## config.mk

```make
export PLATFORM = asap7
export DESIGN_NAME = imem_loader
export DESIGN_NICKNAME = d
export VERILOG_FILES = /design/src/rtl/imem_loader_pkg.sv /design/src/rtl/word_packer.sv /design/src/rtl/imem_loader.sv
export SDC_FILE = /design/constraint.sdc
export NUM_CORES = 1
export LEC_CHECK = 0
export ABC_AREA = 1
export BUFFER_PORTS_ARGS = -buffer_cell BUFx2_ASAP7_75t_R
export CORE_MARGIN = 1
export CORE_UTILIZATION = 54
export CORNER = BC
export DETAILED_ROUTE_END_ITERATION = 12
export PLACE_DENSITY = 0.78
export RECOVER_POWER = 25
export SLEW_MARGIN = 20
export SYNTH_ARGS = -nofsm -noshare
export SYNTH_HDL_FRONTEND = slang
export SYNTH_SLANG_ARGS = --single-unit
```

## constraint.sdc

```tcl
# times in ps, capacitances in fF
create_clock -name clk -period 226 [get_ports clk]
set_input_delay 22.6 -clock clk [delete_from_list [all_inputs] [get_ports clk]]
set_output_delay 22.6 -clock clk [all_outputs]
set_load 1 [all_outputs]
```

## src/rtl/imem_loader_pkg.sv

```systemverilog
// imem_loader_pkg: shared types and constants for the instruction memory loader.
// Ports: none (package). Optional checksum state is compiled in with IMEM_LOADER_CHECKSUM_EN.
// Provides loader_state_t, LEN_MAX (largest legal word count) and BYTES_PER_WORD.
package imem_loader_pkg;

  localparam int LEN_MAX        = 64;
  localparam int BYTES_PER_WORD = 4;

  typedef enum logic [2:0] {
    S_IDLE,
    S_LEN,
    S_BYTES,
    S_WRITE,
`ifdef IMEM_LOADER_CHECKSUM_EN
    S_CHK,
`endif
    S_DONE,
    S_ERR
  } loader_state_t;

endpackage

```

## src/rtl/word_packer.sv

```systemverilog
// word_packer: assembles four stream bytes into one little-endian 32-bit word.
// Ports: clk, reset (sync, active-high), clr (restart word), push, byte_data in;
//        word (packed word including the byte being pushed), full (4th byte pushed this cycle) out.
module word_packer
  import imem_loader_pkg::*;
(
  input  logic        clk,
  input  logic        reset,
  input  logic        clr,
  input  logic        push,
  input  logic [7:0]  byte_data,
  output logic [31:0] word,
  output logic        full
);

  // Only the first three bytes need storage: the fourth is taken straight
  // from byte_data in the cycle it is pushed, so the caller can register the
  // completed word on the same edge that accepts its last byte.
  logic [23:0] sr;
  logic [1:0]  cnt;

  always_ff @(posedge clk) begin
    if (reset || clr) begin
      sr  <= '0;
      cnt <= '0;
    end else if (push) begin
      sr  <= {byte_data, sr[23:8]};
      cnt <= cnt + 2'd1;  // wraps to 0 after the 4th byte
    end
  end

  assign word = {byte_data, sr};
  assign full = push && (cnt == 2'(BYTES_PER_WORD - 1));

endmodule

```

## src/rtl/imem_loader.sv

```systemverilog
// imem_loader: loads a length-prefixed byte stream into instruction memory, holding the core until done.
// Ports: clk, reset, start, in_data/in_valid/in_ready (byte stream), we/waddr/wdata (imem write),
//        cpu_hold, done, err. Define IMEM_LOADER_CHECKSUM_EN to add a trailing XOR checksum byte.
module imem_loader
  import imem_loader_pkg::*;
#(
  parameter int N      = 32,
  parameter int ADDR_W = 6
) (
  input  logic              clk,
  input  logic              reset,
  input  logic              start,
  input  logic [7:0]        in_data,
  input  logic              in_valid,
  output logic              in_ready,
  output logic              we,
  output logic [ADDR_W-1:0] waddr,
  output logic [N-1:0]      wdata,
  output logic              cpu_hold,
  output logic              done,
  output logic              err
);

  loader_state_t state, next;

  // One bit wider than the address so a full 64-word image ends at 64, not 0.
  logic [ADDR_W:0] len;
  logic [ADDR_W:0] widx;

  logic        xfer;
  logic        push;
  logic        pk_clr;
  logic [31:0] pk_word;
  logic        pk_full;

`ifdef IMEM_LOADER_CHECKSUM_EN
  logic [7:0] chk;
`endif

  assign xfer = in_valid && in_ready;
  assign push = xfer && (state == S_BYTES);

  word_packer u_packer (
    .clk       (clk),
    .reset     (reset),
    .clr       (pk_clr),
    .push      (push),
    .byte_data (in_data),
    .word      (pk_word),
    .full      (pk_full)
  );

  always_comb begin
    next   = state;
    pk_clr = (state == S_LEN);
    case (state)
      S_IDLE: if (start) next = S_LEN;
      S_LEN: begin
        if (xfer) begin
          if (in_data == 8'd0 || in_data > 8'(LEN_MAX)) next = S_ERR;
          else                                          next = S_BYTES;
        end
      end
      S_BYTES: if (pk_full) next = S_WRITE;
      S_WRITE: begin
        // widx was already bumped on entry to WRITE, so it counts words written.
        if (widx == len) begin
`ifdef IMEM_LOADER_CHECKSUM_EN
          next = S_CHK;
`else
          next = S_DONE;
`endif
        end else begin
          next = S_BYTES;
        end
      end
`ifdef IMEM_LOADER_CHECKSUM_EN
      S_CHK: if (xfer) next = (in_data == chk) ? S_DONE : S_ERR;
`endif
      S_DONE:  if (start) next = S_LEN;
      S_ERR:   if (start) next = S_LEN;
      default: next = S_IDLE;
    endcase
  end

  always_ff @(posedge clk) begin
    if (reset) begin
      state    <= S_IDLE;
      len      <= '0;
      widx     <= '0;
      in_ready <= 1'b0;
      we       <= 1'b0;
      waddr    <= '0;
      wdata    <= '0;
      cpu_hold <= 1'b1;
      done     <= 1'b0;
      err      <= 1'b0;
`ifdef IMEM_LOADER_CHECKSUM_EN
      chk      <= '0;
`endif
    end else begin
      state <= next;

      // Outputs are decoded from the next state so they are registered yet
      // line up with the state they describe.
`ifdef IMEM_LOADER_CHECKSUM_EN
      in_ready <= (next == S_LEN) || (next == S_BYTES) || (next == S_CHK);
`else
      in_ready <= (next == S_LEN) || (next == S_BYTES);
`endif
      we       <= (next == S_WRITE);
      done     <= (next == S_DONE);
      err      <= (next == S_ERR);
      cpu_hold <= (next != S_DONE);

      if (state == S_LEN && xfer) begin
        len  <= in_data[ADDR_W:0];
        widx <= '0;
      end

      if (pk_full) begin
        waddr <= widx[ADDR_W-1:0];
        wdata <= pk_word;
        widx  <= widx + 1'b1;
      end

`ifdef IMEM_LOADER_CHECKSUM_EN
      if (state == S_LEN && xfer) chk <= '0;
      else if (push)              chk <= chk ^ in_data;
`endif
    end
  end

endmodule
```

==> impl_metrics.tcl <==
set metrics [dict create \
    dieHeight_um 11.81 \
    core-area_um2 95.00 \
    status "completed" \
    cts_tree "done" \
    syn_nets 393 \
    rsz0062_at_grt "no" \
    rrSetupSlack_ps 15 \
    ys_warn_count 1 \
    netlist_top_cells_area "DFFHQNx1 (48%), OA21x2 (10%), AO22x2 (8.1%), INVx1 (6.8%), NAND2x1 (3.9%)" \
    antenna_left 0 \
    syn_inst 381 \
    route.vias.total 3205 \
    slew_headroom 0.6901 \
    floorplan.initialDensity 0.5471 \
    ir_drop_mv 7.913 \
    netlist_top_cells_count "DFFHQNx1 (86), INVx1 (81), OA21x2 (51)" \
    htreeDepth 3 \
    dieArea_um2 139.5 \
    firstDrtPassIters 2 \
    drc 0 \
    cts_buffer_depth 2 \
    min_from "in_data[5]" \
    grt_pass1_vias 2988 \
    dr.first_iter.drc_count 76 \
    cp-end-kind "flop" \
    cts_resized 0 \
    synth.most_common_cell "DFFHQNx1" \
    synth_largest_area_cell "DFFHQNx1" \
    routedWlPerCell_um 1.589 \
    async_reset_ff_frac 0 \
    synth-seq-area-share 0.4825 \
    hold_viol 0 \
    place_area_um2 56.69 \
    hold-worst-slack_ps 2.351 \
    fin_cells 525 \
    power_leakage_nw 38.58 \
    worstPathRequired_ps 274 \
    r2r_start "state[1]$_SDFF_PP0_" \
    synthToLayoutAreaGrowth_pct 15.01 \
    clk_pin_slew_ps 33 \
    setup_viol 0 \
    fin_crit_sh 0.9355 \
    synth_area_um2 51.98 \
    synth-main-ff-cell "DFFHQNx1" \
    port_buffers 54 \
    hold_path.class "input port to flop" \
    ff2ff_path_depth 6 \
    clk-insertion-delay-late_ps 50 \
    routed_wl_um 834 \
    crit_arrival_ps 260 \
    power_density_nw_per_um2 17810 \
    synth.avg_cell_area_um2 0.1364 \
    placed_cells 494 \
    hold_depth 3 \
    grt.total_usage 0.07510 \
    criticalPathCategory "flop to flop" \
    drv_cap 0 \
    synthDominantCellAreaShare 0.4825 \
    setup_tns_ps 0 \
    fin_crit_ps 211.4 \
    overflow 0 \
    numCtsBuffers 9 \
    start_kind "flop" \
    dpl.hpwl_um 589.3 \
    cp_max_fo 38 \
    layout-drive-gt1-share 0.4547 \
    antenna_cells 0 \
    reg2reg_to "waddr[5]$_SDFFE_PP0P_" \
    ys_types 26 \
    clock_skew_ps 4.795 \
    final_area_um2 59.78 \
    die_x_um 11.81 \
    root_buffer "BUFx2" \
    vias_per_cell 6.105 \
    grt_first_pass_wirelength_um 1345 \
    yosys_register_bits 86 \
    slew_viol_final 0 \
    cts_sinks 86 \
    post_cts.repair.setup_buffers 0 \
    grt_max_degree 39 \
    gp_congestion 0.5187 \
    num_rows 36 \
    fin_nets 460 \
    min_to "wdata[29]$_SDFFE_PP0P_" \
    ios 55 \
    worst_pin_slew_ps 99.18 \
    fillCellCount 473 \
    fmax_mhz 4730 \
]
==> repair_timing <==
item	4_1_cts	5_1_grt
endpoints found under the setup margin	0	0
endpoints found under the hold margin	24	9
hold buffers	9	6
==> sequential cells by signal (all words and copies together) (netlist names), 2 cells and up <==
register / cells
widx: 7
len: 7
u_packer.cnt: 2
state: 3
u_packer.sr: 24
wdata: 32
waddr: 6
==> how the worst max path moves through the flow <==
stage	end	slack, ps	from	depth (start not counted)
after CTS	wdata[7]$_SDFFE_PP0P_	20	state[1]$_SDFF_PP0_	6
final	waddr[5]$_SDFFE_PP0P_	15	state[1]$_SDFF_PP0_	6
after global routing	wdata[1]$_SDFFE_PP0P_	4	state[1]$_SDFF_PP0_	6
after global placement	wdata[22]$_SDFFE_PP0P_	25	state[1]$_SDFF_PP0_	6
after floorplan	waddr[2]$_SDFFE_PP0P_	31	state[1]$_SDFF_PP0_	8
after detailed placement	wdata[31]$_SDFFE_PP0P_	18	state[1]$_SDFF_PP0_	6
==> kinds of logic (layout without fill, tap and decap cells) <==
logic type      Yosys count  after routing  share of synthesized area
buf+inv                 105            177                     0.1083
compound gates          115            115                     0.2583
flops                    86             86                     0.4825
xor+xnor                  7              7                    0.02160
simple gates             68             68                     0.1293
==> per-stage QoR <==
| step | util | power (W) | setup WS, ps |
|---|---|---|---|
| after floorplan | - | 0.0006639 | 31.48 |
| after global placement | 0.5967 | 0.0006740 | 24.70 |
| after detailed placement | 0.5967 | 0.0006744 | 18.49 |
| after CTS | 0.6246 | 0.001066 | 20.23 |
| after global routing | 0.6292 | 0.001089 | 4.140 |
| final | 0.6292 | 0.001065 | 14.58 |
==> area by class of cell <==
class	instances	area, um2	share of cell area
inverters	88	3.951	0.06610
clock buffers	12	1.604	0.02683
well taps	72	2.100	0.03512
flip-flops and latches	86	25.08	0.4195
multi-input cells	190	21.27	0.3559
repair buffers	73	5.380	0.09000
clock inverters	4	0.3937	0.006585
==> cells in the final DEF (no fill, tap or decap), types with 2 or more instances in the layout <==
| cell type | instances |
|---|---|
| OR2x2 | 2 |
| NOR3x1 | 2 |
| INVx5 | 2 |
| NAND2x2 | 3 |
| AO22x1 | 8 |
| AND2x2 | 8 |
| BUFx3 | 4 |
| OA211x2 | 6 |
| DFFHQNx1 | 86 |
| AO21x1 | 7 |
| BUFx2 | 79 |
| AOI21x1 | 10 |
| NAND3x1 | 3 |
| OAI21x1 | 4 |
| INVx1 | 81 |
| NOR2x1 | 18 |
| NOR2x2 | 3 |
| AND3x1 | 5 |
| AO22x2 | 29 |
| NAND2x1 | 23 |
| XOR2x2 | 4 |
| XNOR2x2 | 3 |
| OA21x2 | 51 |
| INVx2 | 7 |
| BUFx24 | 2 |
==> worst max-delay path, stage by stage (launching register included) <==
cell and delay (ps):
DFFHQNx1 54, NOR2x2 19, NAND2x2 15, NOR2x2 13, NAND2x2 23, NOR2x2 40
AO22x1 31
==> report_power, final <==
group	switching, W	leakage [nW]	internal, W
combinational	0.0000410	22.8	0.0000359
sequential	0.00000373	14.1	0.000577
clock	0.000215	1.66	0.000192
==> metal layers <==
metal | vias to the layer above | track usage | part of all wire | wire [um]
M7 | - | 0 | 0 | 0
M6 | 0 | 0 | 0 | 0
M5 | 0 | 0.03283 | 0.056 | 47
M4 | 49 | 0.02094 | 0.065 | 54
M3 | 153 | 0.1491 | 0.49 | 410
M2 | 1660 | 0.1662 | 0.39 | 322
M1 | 1343 | - | - | -
No activity file was read; power rests on OpenSTA's default activity.
